$ cat config.mk
export PLATFORM = ihp-sg13g2
export DESIGN_NAME = simon2share_seq
export DESIGN_NICKNAME = d
export VERILOG_FILES = /design/src/rtl/simon_seq_pkg.sv /design/src/rtl/simon_seq_piso.sv /design/src/rtl/simon2share_seq.sv
export SDC_FILE = /design/constraint.sdc
export NUM_CORES = 1
export LEC_CHECK = 0
export BUFFER_PORTS_ARGS = -buffer_cell sg13g2_buf_2
export CORE_AREA = 18 18 373 552
export DETAILED_ROUTE_END_ITERATION = 10
export DIE_AREA = 0 0 391 570
export PLACE_DENSITY = 0.57
export SETUP_SLACK_MARGIN = 0.1
export SLEW_MARGIN = 10
export SYNTH_ARGS = -nofsm -noshare
export SYNTH_HDL_FRONTEND = slang
export SYNTH_SLANG_ARGS = --single-unit
$ cat constraint.sdc
create_clock -name clk -period 1.4 [get_ports clk]
set_input_delay 0.07 -clock clk [delete_from_list [all_inputs] [get_ports clk]]
set_output_delay 0.07 -clock clk [all_outputs]
set_load 0.01 [all_outputs]
$ cat src/rtl/simon_seq_pkg.sv
// Shared types and constants for the two-share SIMON sequencer.
// Holds the FSM state encoding and the data_rdy phase codes seen by the core.
package simon_seq_pkg;

    // Sequencer states; IDLE and RESP both present phase code 0 to the core.
    typedef enum logic [2:0] {
        S_IDLE     = 3'd0,
        S_LOAD_KEY = 3'd1,
        S_LOAD_PT  = 3'd2,
        S_RUN      = 3'd3,
        S_RESP     = 3'd4
    } seq_state_t;

    // Phase codes driven on the core's data_rdy input.
    localparam logic [1:0] PH_IDLE = 2'd0;
    localparam logic [1:0] PH_KEY  = 2'd1;
    localparam logic [1:0] PH_PT   = 2'd2;
    localparam logic [1:0] PH_RUN  = 2'd3;

    // Larger of two widths; sizes the shared load bit counter.
    function automatic int max_int(input int a, input int b);
        return (a > b) ? a : b;
    endfunction

endpackage

$ cat src/rtl/simon_seq_piso.sv
// Dual-lane parallel-load shift register, MSB first.
// Lane 0 carries share A, lane 1 carries share B; both shift in lockstep.
module simon_seq_piso #(
    parameter int W = 128
) (
    input  logic         clk,
    input  logic         rst_n,
    input  logic         load,
    input  logic         shift,
    input  logic [W-1:0] din_a,
    input  logic [W-1:0] din_b,
    output logic         msb_a,
    output logic         msb_b
);

    logic [W-1:0] din [2];
    logic [1:0]   msb;

    assign din[0] = din_a;
    assign din[1] = din_b;

    genvar gi;
    generate
        for (gi = 0; gi < 2; gi++) begin : g_lane
            logic [W-1:0] sr_reg;

            // Load the whole share word, then move it towards the MSB one bit per shift.
            always_ff @(posedge clk or negedge rst_n) begin
                if (!rst_n) begin
                    sr_reg <= '0;
                end else if (load) begin
                    sr_reg <= din[gi];
                end else if (shift) begin
                    sr_reg <= {sr_reg[W-2:0], 1'b0};
                end
            end

            assign msb[gi] = sr_reg[W-1];
        end
    endgenerate

    assign msb_a = msb[0];
    assign msb_b = msb[1];

endmodule

$ cat src/rtl/simon2share_seq.sv
// Sequencer for the two-share bit-serial SIMON core.
// Accepts a masked key/plaintext job, streams it into the core with the
// data_rdy phase code, waits for Done and hands the ciphertext back.
// Optional build macro: SIMON_SEQ_TIMEOUT_EN adds a RUN-phase timeout that
// aborts the job and raises err.
module simon2share_seq
    import simon_seq_pkg::*;
#(
    parameter int KEY_BITS = 128,
    parameter int BLK_BITS = 128,
    parameter int CT_BITS  = 128,
    parameter int RUN_MAX  = 255
) (
    input  logic                clk,
    input  logic                rst_n,
    input  logic                req_valid,
    output logic                req_ready,
    input  logic [KEY_BITS-1:0] key_a,
    input  logic [KEY_BITS-1:0] key_b,
    input  logic [BLK_BITS-1:0] pt_a,
    input  logic [BLK_BITS-1:0] pt_b,
    output logic [1:0]          core_data_rdy,
    output logic                core_ina,
    output logic                core_inb,
    input  logic                core_done,
    input  logic [CT_BITS-1:0]  core_cipher,
    output logic                res_valid,
    input  logic                res_ready,
    output logic [CT_BITS-1:0]  res_data,
    output logic                busy,
    output logic                err
);

    localparam int CNT_W = $clog2(max_int(KEY_BITS, BLK_BITS)) + 1;

    seq_state_t          state_reg, state_next;
    logic [CNT_W-1:0]    cnt_reg, cnt_next;
    logic                req_ready_reg;
    logic [CT_BITS-1:0]  res_data_reg;
    logic                load, key_shift, pt_shift;
    logic                capture, abort, resp_done;
    logic                key_msb_a, key_msb_b, pt_msb_a, pt_msb_b;

    simon_seq_piso #(.W(KEY_BITS)) u_key_piso (
        .clk   (clk),
        .rst_n (rst_n),
        .load  (load),
        .shift (key_shift),
        .din_a (key_a),
        .din_b (key_b),
        .msb_a (key_msb_a),
        .msb_b (key_msb_b)
    );

    simon_seq_piso #(.W(BLK_BITS)) u_pt_piso (
        .clk   (clk),
        .rst_n (rst_n),
        .load  (load),
        .shift (pt_shift),
        .din_a (pt_a),
        .din_b (pt_b),
        .msb_a (pt_msb_a),
        .msb_b (pt_msb_b)
    );

`ifdef SIMON_SEQ_TIMEOUT_EN
    localparam int RUN_W = $clog2(RUN_MAX + 1);

    logic [RUN_W-1:0] run_cnt_reg;
    logic             err_reg;
    logic             run_expired;

    assign run_expired = (run_cnt_reg == RUN_W'(RUN_MAX));

    // Count cycles spent in RUN; restarts from zero whenever RUN is left.
    always_ff @(posedge clk or negedge rst_n) begin
        if (!rst_n) begin
            run_cnt_reg <= '0;
        end else if (state_reg == S_RUN) begin
            run_cnt_reg <= run_cnt_reg + RUN_W'(1);
        end else begin
            run_cnt_reg <= '0;
        end
    end

    // Timeout flag: set on abort, held through RESP, cleared by the result handshake.
    always_ff @(posedge clk or negedge rst_n) begin
        if (!rst_n) begin
            err_reg <= 1'b0;
        end else if (abort) begin
            err_reg <= 1'b1;
        end else if (resp_done) begin
            err_reg <= 1'b0;
        end
    end

    assign err = err_reg;
`else
    // Without the timeout the flag is a constant zero.
    localparam logic ERR_TIE = 1'b0 && (RUN_MAX > 0);
    assign err = ERR_TIE;
`endif

    // State, bit counter and accept-ready register.
    always_ff @(posedge clk or negedge rst_n) begin
        if (!rst_n) begin
            state_reg     <= S_IDLE;
            cnt_reg       <= '0;
            req_ready_reg <= 1'b0;
        end else begin
            state_reg     <= state_next;
            cnt_reg       <= cnt_next;
            req_ready_reg <= (state_next == S_IDLE);
        end
    end

    // Ciphertext capture on Done, zeroed on a timeout abort, otherwise held.
    always_ff @(posedge clk or negedge rst_n) begin
        if (!rst_n) begin
            res_data_reg <= '0;
        end else if (capture) begin
            res_data_reg <= core_cipher;
        end else if (abort) begin
            res_data_reg <= '0;
        end
    end

    // Next-state logic; req_ready_reg gates accept so no job is taken before
    // the first clock after reset release.
    always_comb begin
        state_next = state_reg;
        cnt_next   = cnt_reg;
        load       = 1'b0;
        key_shift  = 1'b0;
        pt_shift   = 1'b0;
        capture    = 1'b0;
        abort      = 1'b0;
        resp_done  = 1'b0;
        case (state_reg)
            S_IDLE: begin
                if (req_valid && req_ready_reg) begin
                    load       = 1'b1;
                    cnt_next   = CNT_W'(KEY_BITS - 1);
                    state_next = S_LOAD_KEY;
                end
            end
            S_LOAD_KEY: begin
                key_shift = 1'b1;
                if (cnt_reg == '0) begin
                    cnt_next   = CNT_W'(BLK_BITS - 1);
                    state_next = S_LOAD_PT;
                end else begin
                    cnt_next = cnt_reg - CNT_W'(1);
                end
            end
            S_LOAD_PT: begin
                pt_shift = 1'b1;
                if (cnt_reg == '0) begin
                    state_next = S_RUN;
                end else begin
                    cnt_next = cnt_reg - CNT_W'(1);
                end
            end
            S_RUN: begin
                if (core_done) begin
                    capture    = 1'b1;
                    state_next = S_RESP;
                end
`ifdef SIMON_SEQ_TIMEOUT_EN
                else if (run_expired) begin
                    abort      = 1'b1;
                    state_next = S_RESP;
                end
`endif
            end
            S_RESP: begin
                if (res_ready) begin
                    resp_done  = 1'b1;
                    state_next = S_IDLE;
                end
            end
            default: state_next = S_IDLE;
        endcase
    end

    // Core-facing decode from registered state and shift-register MSBs only.
    always_comb begin
        core_data_rdy = PH_IDLE;
        core_ina      = 1'b0;
        core_inb      = 1'b0;
        case (state_reg)
            S_LOAD_KEY: begin
                core_data_rdy = PH_KEY;
                core_ina      = key_msb_a;
                core_inb      = key_msb_b;
            end
            S_LOAD_PT: begin
                core_data_rdy = PH_PT;
                core_ina      = pt_msb_a;
                core_inb      = pt_msb_b;
            end
            S_RUN:   core_data_rdy = PH_RUN;
            default: core_data_rdy = PH_IDLE;
        endcase
    end

    assign req_ready = req_ready_reg;
    assign res_valid = (state_reg == S_RESP);
    assign busy      = (state_reg != S_IDLE);
    assign res_data  = res_data_reg;

endmodule
# Yosys cells after proc, flatten, opt, wreduce, memory -nomap -nowiden
# Index checks and enable logic that the tools add are counted.
word_totals:
  ff_bits: 652
  inputBits: 645
  out_inout_bits: 136
  elab_cells: 52
classes:
  n_addsub: 1
  eq_ne: 6
  n_mux: 28
  reduce_logical: 9
ops:
  columns: ["op", "count"]
  rows:
  - ["two-way mux 128 bit", 9]
  - ["two-way mux 8 bit", 3]
  - ["case mux 8 bit (3 select lines)", 1]
  - ["two-way mux 3 bit", 5]
  - ["case mux 3 bit (5 select lines)", 1]
  - ["logical NOT 8 bit", 1]
  - ["subtractor 8 x 1 -> 8 bit, second input constant", 1]
  - ["== test 3 x 2 -> 1 bit, second input constant", 2]
  - ["logical NOT 3 bit", 2]
  - ["two-way mux 1 bit", 6]
  - ["case mux 2 bit (3 select lines)", 1]
  - ["nonzero test 3 bit", 2]
  - ["inequality test 2 bit, second input constant", 2]
  - ["case mux 1 bit (2 select lines)", 2]
  - ["nonzero test 2 bit", 2]
  - ["== test 3 x 1 -> 1 bit, second input constant", 1]
  - ["== test 3 bit, second input constant", 1]
  - ["AND reduction 3 bit", 1]
  - ["logical AND 1 bit", 1]

# Longest topological paths before layout
# Gate-level depths: netlist of the first run.
logic_depth:
  depth_word: 4
  ltp_mapped: 10
  mapped_depth_nobuf: 4

# Hierarchy
# From an unflattened synthesis of the first run, not the netlist that was laid out.
unflattened:
  cells_unflattened: 2018
  area_unflattened_um2: 57191.6
by_module_without_submodules:
  columns: ["module", "n_inst", "cells_per_inst", "area_per_inst_um2"]
  rows:
  - ["simon_seq_piso", 2, 828, 23465.6]
  - ["simon2share_seq", 1, 362, 10260.3]

# Least setup slack after synthesis of the first run
# No wires, ideal clock.
synth_timing:
  path_type: "register to register"
  startpoint: "reg state_reg[2]"
  endpoint: "reg u_pt_piso.g_lane[1].sr_reg[110]"
  setup_time_ns: 0.122
  arrival_ns: 1.029
  slack_ns: 0.249
  stages_incl_launch_ff: 11
  cell_sequence: "dfrbpq_1 buf_8 nand2b_1 buf_4 nor2_2 buf_8 buf_16 buf_16 buf_8 mux2_1 mux2_1"
synth_between:
  elab_chain_len: 3
  elab_cells_between_ends: 6
synth_rtl:
  columns: ["item", "line", "source"]
  rows:
  - ["from (decl)", "simon2share_seq.sv:36", "seq_state_t state_reg, state_next;"]
  - ["from (signal assigned)", "simon2share_seq.sv:111", "state_reg <= state_next;"]
  - ["== test 3 x 2 -> 1 bit or logical NOT 3 bit (tied branches)", "simon2share_seq.sv:139", "case (state_reg)"]
  - ["two-way mux 1 bit", "simon2share_seq.sv:139", null]
  - ["nonzero test 2 bit (no source line) or two-way mux 128 bit (tied branches)", null, null]
  - ["to (signal assigned)", "simon_seq_piso.sv:32", "sr_reg <= din[gi];"]
  - ["to (signal assigned)", "simon_seq_piso.sv:34", "sr_reg <= {sr_reg[W-2:0], 1'b0};"]
  - ["to (decl)", "simon_seq_piso.sv:25", "logic [W-1:0] sr_reg;"]
# Several ways; a longest one is shown, not always the timed one.
# A chain may end at the register's enable or synchronous reset.

# Worst setup path in the final report of the first run
layout_timing:
  startpoint: "reg state_reg[0]"
  endpoint: "reg u_key_piso.g_lane[1].sr_reg[71]"
layout_between:
  elab_chain_len: 3
  elab_cells_between_ends: 6
layout_rtl:
  columns: ["item", "line"]
  rows:
  - ["== test 3 x 1 -> 1 bit or logical NOT 3 bit (tied branches)", "simon2share_seq.sv:139"]
  - ["two-way mux 1 bit", "simon2share_seq.sv:139"]
  - ["nonzero test 2 bit (no source line) or two-way mux 128 bit (tied branches)", null]
  - ["to (signal assigned)", "simon_seq_piso.sv:32"]
  - ["to (signal assigned)", "simon_seq_piso.sv:34"]
  - ["to (decl)", "simon_seq_piso.sv:25"]
# Several ways; a longest one is shown, not always the timed one.

==> results of run 1 <==
## routing by layer
layer | global-route usage | vias up | routed length [um]
Metal5 | 0 | - | 0
Metal4 | 0.00258 | 0 | 2550
Metal3 | 0.129 | 286 | 63400
Metal2 | 0.198 | 10405 | 76500
Metal1 | - | 11553 | -
## through the flow
stage                     worst slack (ns)  cell area (sq um)  power [W]  hold WS [ns]
final                             -0.00582              83700     0.0712         0.100
after global routing                -0.107              83700     0.0740        0.0360
after CTS                          -0.0218              81300     0.0713        -0.161
after detailed placement            -0.190              65100     0.0518         0.232
after global placement            -0.00482              65100     0.0517         0.245
after floorplan                      0.249              56100     0.0479         0.151
## repair_timing
item / 4_1_cts / 5_1_grt
hold buffers: 634 / 10
setup buffers: 16 / 35
endpoints found under the hold margin: 645 / 11
setup endpoints to repair: 338 / 543
gates resized for setup: 77 / 175
pin swaps: 2 / 2
## final timing paths
check | from | end | slack, ns | depth (start not counted)
setup reg to reg | state_reg[0] | u_key_piso.g_lane[1].sr_reg[71] | -0.006 | 11
setup / recovery | state_reg[0] | u_key_piso.g_lane[1].sr_reg[71] | -0.006 | 11
min in group clk | pt_b[26] | u_pt_piso.g_lane[1].sr_reg[26] | 0.26 | 3
hold reg to reg | cnt_reg[7] | cnt_reg[7] | 0.27 | 2
hold / removal | rst_n | u_key_piso.g_lane[0].sr_reg[68] | 0.10 | 3
max in group asynchronous | rst_n | res_data[52] | 0.80 | 5
## power by group
part	switching [W]	total, W	internal (W)
sequential	0.00248	0.0377	0.0352
combinational	0.00459	0.0159	0.0113
clock	0.00588	0.0176	0.0117
total	0.0130	0.0712	0.0582
## cell type report
class,instances,area [sq um],share of cell area
Clock buffer,113,5130,0.0613
Clock inverter,1,10.9,0.000130
Inverter,9,52.6,0.000629
Multi-Input combinational cell,1212,21400,0.256
Sequential cell,652,31900,0.382
Tie cell,1,7.26,0.0000868
Timing Repair Buffer,1858,25100,0.300
## tightest hold or removal path: stages
cell and delay (ns):
buf_2 0.08, buf_8 0.09, buf_8 0.10
## cells in the mapped netlist, drive strengths merged
cell | count | share of area
dfrbpq | 652 | 0.57
nand2 | 9 | 0.0012
mux2 | 1146 | 0.37
nand3 | 1 | 0.00016
nand2b | 4 | 0.00065
tielo | 1 | 0.00013
or3 | 1 | 0.00023
buf | 147 | 0.047
a21o | 5 | 0.0011
nor2 | 6 | 0.00084
nor2b | 2 | 0.00039
nand3b | 1 | 0.00023
o21ai | 15 | 0.0024
or4 | 1 | 0.00026
a21oi | 7 | 0.0012
nor4 | 2 | 0.00039
a221oi | 2 | 0.00052
xnor2 | 2 | 0.00052
or2 | 2 | 0.00032
nor3 | 3 | 0.00049
inv | 9 | 0.00087
a22oi | 3 | 0.00058
## kinds of logic after synthesis
group	after synthesis	share of synthesized area
buffers and inverters	156	0.0483
AOI/OAI and AO/OA	32	0.00588
xor gates and xnor gates	2	0.000517
and+or+nand+nor	32	0.00517
muxes	1146	0.371
other	1	0.000129
DFF	652	0.569
## layout by cell type (no fill, tap or decap), types with 2 or more instances in the layout
cell type      netlist  final
buf_1                5    174
nand2_1              8      8
a21oi_1              6      6
inv_2                0      2
a221oi_1             2      2
nor2_1               5      4
buf_2               21    843
or2_1                2      2
nor2_2               1      2
buf_4               58     38
buf_16               5    174
a22oi_1              3      3
nor2b_2              1      2
dfrbpq_1           652    650
o21ai_1             15     15
a21o_1               5      5
nand2b_1             4      4
nor4_1               2      2
nor3_1               3      3
mux2_1            1146   1146
inv_1                9      7
dlygate4sd3_1        0    643
xnor2_1              2      2
dfrbpq_2             0      2
buf_8               58     99
==> qor.yml, run 1 <==
status: "complete, but fails checks"
synth_nets: 2666
tightest_slew_ns: 0.253
syn_inst: 2021
grt_pass1_vias: 25112
ys_seq_elements: 652
dieArea_sq_um: 223000
max_freq_mhz: 711
period_share: 1.00
htree_num_levels: 4
antenna_found_initial: 0
hp-class: "input pin to asynchronous set/reset pin"
grt_max_degree: 17
avgSynthCellArea_sq_um: 27.8
drc: 0
path_class: "flop to flop"
critical_path_buf_inv_count: 7
core_region_area_sq_um: 189000
min_period_ns: 1.41
slew_violations: 0
syn2layout_area_growth_pct: 49.1
tap_cells: 0
fin_cells: 3846
die_w_um: 391
critPathRequiredTime_ns: 1.63
hpwl_mm: 108
cap_viol_max_count: 0
slew_headroom: 0.899
place_inst: 3038
wl_mm: 142
place_congestion: 0.648
cp_max_fo: 8
setup_slack_ns: -0.00582
clockBufferDepth: 3
start_util: 0.297
first_pass_iters: 5
grt_pass1_wl_mm: 204
numCtsBuffers: 99
fp-row-count: 141
cpPeakStageDelay_ns: 0.19
ys_types: 30
clock_latency_ns: 0.36
cts_tree: "built"
power_density_nw_per_um2: 851
ant_nets: 0
cts.sinks: 652
end_kind: "flop"
fillCellCount: 10344
final-hold-violation-count: 0
fp.dieH_um: 570
drive_above_1_share: 0.303
crit_chain: "nor2b_2, nor2b_2, buf_8, buf_1, buf_8, buf_8, buf_16, buf_16, buf_16, mux2_1, mux2_1"
grt-ovfl-total: 0
ir_drop_mv: 16.5
route.vias.total: 22244
antenna_cells: 0
startpoint_type: "flop"
setup_viol: 1
finalCoreUtilization: 0.442
synth_area_sq_um: 56100
portBuffers: 779
ys_seq_area_frac: 0.569
ios: 781
vias_per_cell: 5.78
root_buffer: "buf_16"
drtIter0Drc: 1002
violations: "max-fanout violations, negative setup slack"
grt_usage: 0.0805
arrival_ns: 1.64
drv_fanout: 1
clk_pin_slew_ns: 0.02
tns_ns: -0.00582
cpLargestDelayFamily: "buffers and inverters"
grt_setup_unrepaired: "true"
final_nets: 4478
fin_skew_ns: 0.00923
wl_per_cell_um: 37.0
leakage_nw: 7530
ys.warnings.count: 1
crit_slowest_cell: "dfrbpq_1"
No activity file was read; power rests on OpenSTA's default activity.
==> run 2: changes to the inputs <==
Settings changed: PLACE_DENSITY 0.57 to 0.59.
Clock period 1.4 ns to 1.2 ns, I/O delays scaled along.
==> qor.yml, run 2 (synthesis results as in run 1) <==
multiInputGateArea_sq_um: 21500  # was 21400 sq um
clock_latency_ns: 0.36  # about the same
cap_viol_max_count: 0  # unchanged
postPlaceCellArea_sq_um: 66300  # was 65100 sq um
place_inst: 3057  # was 3038
tns_ns: -60.39  # was -0.00582 ns
grt-ovfl-total: 0  # unchanged
setup_viol: 597  # was 1
cpPeakStageDelay_ns: 0.18  # was 0.19 ns
final-seq-area_sq_um: 31900  # unchanged
crit_chain: "buf_2, buf_2, nor2_2, buf_8, buf_2, buf_8, buf_16, buf_16, buf_16, buf_16, mux2_1, mux2_1"  # was nor2b_2, nor2b_2, buf_8, buf_1, buf_8, buf_8, buf_16, buf_16, buf_16, mux2_1, mux2_1
pre_cts_ws_ns: -0.304  # was -0.190 ns
grt_pass1_wl_mm: 206  # was 204 mm
clockBufferDepth: 3  # unchanged
start_util: 0.297  # unchanged
cp_max_fo: 7  # was 8
slew_headroom: 0.908  # was 0.899
grt_usage: 0.0810  # was 0.0805
power_density_nw_per_um2: 951  # was 851 nW/um^2
max_freq_mhz: 714  # was 711 MHz
tightest_slew_ns: 0.230  # was 0.253 ns
period_share: 1.17  # was 1.00
fp-row-count: 141  # unchanged
die_w_um: 391  # unchanged
wl_per_cell_um: 36.8  # was 37.0 um
critPathRequiredTime_ns: 1.44  # was 1.63 ns
leakage_nw: 7400  # was 7530 nW
drive_above_1_share: 0.331  # was 0.303
final-hold-violation-count: 0  # unchanged
drc: 0  # unchanged
dieArea_sq_um: 223000  # unchanged
fin_skew_ns: 0.0110  # was 0.00923 ns
vias_per_cell: 5.77  # was 5.78
portBuffers: 779  # unchanged
grt_pass1_vias: 25313  # was 25112
setup_slack_ns: -0.200  # was -0.00582 ns
route.vias.total: 22617  # was 22244
crit_slowest_cell: "dfrbpq_1"  # unchanged
fp.dieH_um: 570  # unchanged
antenna_found_initial: 1  # was 0
drtIter0Drc: 1027  # was 1002
place_congestion: 0.617  # was 0.648
startpoint_type: "flop"  # unchanged
drv_fanout: 2  # was 1
core_region_area_sq_um: 189000  # unchanged
wl_mm: 144  # was 142 mm
whs_ns: 0.136  # was 0.100 ns
clk_pin_slew_ns: 0.03  # was 0.02 ns
grt_max_degree: 17  # unchanged
fillCellCount: 9711  # was 10344
arrival_ns: 1.64  # about the same
htree_num_levels: 4  # unchanged
fin_cells: 3920  # was 3846
ant_nets: 0  # unchanged
cts_tree: "built"  # unchanged
tap_cells: 0  # unchanged
ios: 781  # unchanged
worst_path_most_repeated_cell: "buf_16"
violations: "max-fanout violations, negative setup slack"  # unchanged
syn2layout_area_growth_pct: 59.2  # was 49.1%
numCtsBuffers: 99  # unchanged
root_buffer: "buf_16"  # unchanged
layout_commonest_cell: "mux2_1"  # unchanged
first_pass_iters: 5  # unchanged
cts.sinks: 652  # unchanged
end_kind: "flop"  # unchanged
stdcell_area_sq_um: 89300  # was 83700 sq um
grt_setup_unrepaired: "true"  # unchanged
status: "complete, but fails checks"  # unchanged
hp-class: "input pin to asynchronous set/reset pin"  # unchanged
min_period_ns: 1.40  # was 1.41 ns
slew_violations: 0  # unchanged
layout_common_cells: "mux2_1, buf_2, dfrbpq_1"  # unchanged
final_nets: 4551  # was 4478
ir_drop_mv: 18.0  # was 16.5 mV
hpwl_mm: 105  # was 108 mm
path_class: "flop to flop"  # unchanged
[run 2: cell types whose count changed in the layout (fill, tap and decap cells not counted), moves of 2 or more]
cell / before / now
nand2_1: 8 / 3
buf_4: 38 / 19
buf_2: 843 / 841
buf_1: 174 / 126
buf_16: 174 / 307
inv_1: 7 / 5
nand2_2: 1 / 6
buf_8: 99 / 108
[run 2: final cells by class]
class,instances,share of cell area
timing repair buffer,1931,0.343
tie,1,0.0000812
sequential,652,0.358
clock inverter,1,0.000122
antenna,1,0.0000609
clock buffer,113,0.0574
inverter,9,0.000792
multi-input combinational,1212,0.241
[run 2: through the flow]
| step | power (W) | utilization |
|---|---|---|
| finish | 0.0849 | 0.472 |
| global route | 0.0881 | 0.472 |
| CTS | 0.0844 | 0.459 |
| detailed placement | 0.0606 | 0.351 |
| global placement | 0.0605 | 0.351 |
| floorplan | 0.0559 | - |
[run 2: final timing paths]
| path | from | depth (start not counted) | slack [ns] | end |
|---|---|---|---|---|
| min reg2reg | cnt_reg[7] | 2 | 0.27 | cnt_reg[7] |
| max | state_reg[0] | 12 | -0.20 | u_pt_piso.g_lane[1].sr_reg[103] |
| min in group clk | pt_b[72] | 3 | 0.25 | u_pt_piso.g_lane[1].sr_reg[72] |
| min | rst_n | 2 | 0.14 | u_key_piso.g_lane[0].sr_reg[88] |
| max reg2reg | state_reg[0] | 12 | -0.20 | u_pt_piso.g_lane[1].sr_reg[103] |
| max in group asynchronous | rst_n | 4 | 0.60 | cnt_reg[5] |
[run 2: per-layer routing]
metal	vias up	track usage	wire, um
Metal2	10557	0.203	79700
Metal3	320	0.126	61500
Metal4	6	0.00277	2940
Metal1	11734	-	-
Metal5	-	0	34
[run 2: where the power goes]
group / internal (W) / switching, W
sequential: 0.0410 / 0.00287
combinational: 0.0147 / 0.00579
clock: 0.0137 / 0.00688
[run 2: what timing repair did]
| item | 4_1_cts | 5_1_grt |
|---|---|---|
| endpoints found under the hold margin | 644 | 0 |
| hold buffers | 643 | 0 |
| pin swaps | 6 | 6 |
| endpoints found under the setup margin | 642 | 655 |
| resized for setup | 327 | 165 |
| setup buffers | 69 | 36 |
| cloned | 0 | 0 |
[run 2: worst max-delay path, delay by kind of cell (launching register included)]
family | cells | cell delay [ns]
and+or+nand+nor | 1 | 0.10
buffers and inverters | 9 | 0.73
muxes | 2 | 0.28
DFF | 1 | 0.18
==> run 3: changes to the inputs <==
Settings changed: PLACE_DENSITY 0.59 to 0.57.
Clock period 1.2 ns to 1.6 ns, I/O delays scaled along.
==> qor.yml, run 3 (synthesis results as in run 1) <==
min_period_ns: 1.45  # was 1.40 ns
core_region_area_sq_um: 189000  # unchanged
wl_mm: 144  # about the same
ios: 781  # unchanged
clk_pin_slew_ns: 0.03  # about the same
cts_tree: "built"  # unchanged
grt_pass1_vias: 24851  # was 25313
r2r_setup_slack_ns: 0.15  # was -0.20 ns
grt_setup_unrepaired: "true"  # unchanged
drc: 0  # unchanged
violations: "max-fanout violations"  # was max-fanout violations, negative setup slack
arrival_ns: 1.69  # was 1.64 ns
r2r_end: "res_data[123]"  # was u_pt_piso.g_lane[1].sr_reg[103]
multiInputGateArea_sq_um: 21400  # was 21500 sq um
vias_per_cell: 5.82  # was 5.77
pre_cts_ws_ns: -0.0693  # was -0.304 ns
p_total_w: 0.0617  # was 0.0849 W
setup_viol: 0  # was 597
startpoint_type: "flop"  # unchanged
leakage_nw: 7630  # was 7400 nW
route.vias.total: 22133  # was 22617
setup_slack_ns: 0.150  # was -0.200 ns
numCtsBuffers: 99  # unchanged
ir_drop_mv: 11.8  # was 18.0 mV
final-hold-violation-count: 0  # unchanged
slew_violations: 0  # unchanged
place_inst: 3033  # was 3057
tightest_slew_ns: 0.271  # was 0.230 ns
critPathRequiredTime_ns: 1.84  # was 1.44 ns
clock_latency_ns: 0.36  # about the same
final-seq-area_sq_um: 31900  # unchanged
power_density_nw_per_um2: 766  # was 951 nW/um^2
drv_fanout: 1  # was 2
portBuffers: 779  # unchanged
status: "complete, but fails checks"  # unchanged
wl_per_cell_um: 37.8  # was 36.8 um
hpwl_mm: 109  # was 105 mm
htree_num_levels: 4  # unchanged
reg2reg_from: "state_reg[0]"  # unchanged
layout_common_cells: "mux2_1, buf_2, dfrbpq_1"  # unchanged
end_kind: "flop"  # unchanged
max_freq_mhz: 690  # was 714 MHz
ant_nets: 0  # unchanged
root_buffer: "buf_16"  # unchanged
worst_r2r_path_depth: 8  # was 12
drive_above_1_share: 0.294  # was 0.331
grt-ovfl-total: 0  # unchanged
fillCellCount: 10520  # was 9711
path_class: "flop to flop"  # unchanged
tns_ns: 0  # was -60.39 ns
final_nets: 4436  # was 4551
fin_skew_ns: 0.00876  # was 0.0110 ns
cp_max_fo: 8  # was 7
die_w_um: 391  # unchanged
grt_max_degree: 17  # unchanged
start_util: 0.297  # unchanged
hp-class: "input pin to asynchronous set/reset pin"  # unchanged
drtIter0Drc: 950  # was 1027
first_pass_iters: 4  # was 5
fp-row-count: 141  # unchanged
fin_cells: 3804  # was 3920
layout_commonest_cell: "mux2_1"  # unchanged
antenna_found_initial: 1  # unchanged
place_congestion: 0.652  # was 0.617
antenna_cells: 0  # was 1
dieArea_sq_um: 223000  # unchanged
clockBufferDepth: 3  # unchanged
cts.sinks: 652  # unchanged
grt_pass1_wl_mm: 206  # about the same
fp.dieH_um: 570  # unchanged
slew_headroom: 0.892  # was 0.908
tap_cells: 0  # unchanged
cap_viol_max_count: 0  # unchanged
period_share: 0.906  # was 1.17
syn2layout_area_growth_pct: 43.5  # was 59.2%
grt_usage: 0.0819  # was 0.0810
## run 3: cell count changes in the layout (fill, tap and decap cells not counted), sizes merged
cell / previous run / this run
antennanp: 1 / 0
dlygate4sd3: 643 / 644
buf: 1401 / 1285
## run 3: how the worst max path moves through the flow
stage	start	to	slack [ns]	depth (start not counted)
after floorplan	state_reg[2]	u_pt_piso.g_lane[1].sr_reg[110]	0.45	10
after global routing	state_reg[0]	core_ina	0.06	9
after detailed placement	state_reg[0]	u_key_piso.g_lane[1].sr_reg[116]	-0.07	8
after global placement	state_reg[0]	u_pt_piso.g_lane[0].sr_reg[50]	0.11	7
final	state_reg[0]	res_data[123]	0.15	8
after CTS	state_reg[0]	core_inb	0.05	9
## run 3: final cells by class
| type | count | share of cell area |
|---|---|---|
| Sequential cell | 652 | 0.397 |
| Timing Repair Buffer | 1816 | 0.272 |
| Multi-Input combinational cell | 1212 | 0.266 |
| Clock buffer | 113 | 0.0637 |
| Inverter | 9 | 0.000654 |
| Clock inverter | 1 | 0.000135 |
| Tie cell | 1 | 0.0000902 |
## run 3: report_power, final
part / switching [W] / internal, W
Clock: 0.00516 / 0.0102
Combinational: 0.00400 / 0.00929
Sequential: 0.00219 / 0.0308
Total: 0.0113 / 0.0503
## run 3: what timing repair did
item | 4_1_cts | 5_1_grt
hold buffers | 631 | 13
gates resized for setup | 14 | 16
pin swaps | 1 | 2
endpoints found under the setup margin | 44 | 53
endpoints found under the hold margin | 644 | 14
setup buffers | 4 | 9
## run 3: critical path: stages, from the launching register on
cell and delay (ns):
dfrbpq_1 0.18, nor2b_2 0.11, buf_1 0.07, buf_1 0.10, nand3_1 0.14, buf_8 0.14
buf_1 0.18, buf_1 0.23, mux2_1 0.19
## run 3: stage by stage
stage / hold slack, ns / area (sq um) / util
final: 0.202 / 80500 / 0.426
after global routing: 0.129 / 80500 / 0.426
after CTS: -0.141 / 80100 / 0.424
after detailed placement: 0.249 / 64500 / 0.341
after global placement: 0.247 / 64500 / 0.341
after floorplan: 0.161 / 56100 / -
## run 3: layer usage
metal	wire, um	up-vias	track usage	share of wire
Metal4	2750	2	0.00221	0.019
Metal5	0	-	0	0
Metal1	-	11447	-	-
Metal2	77800	10366	0.203	0.54
Metal3	63400	318	0.130	0.44
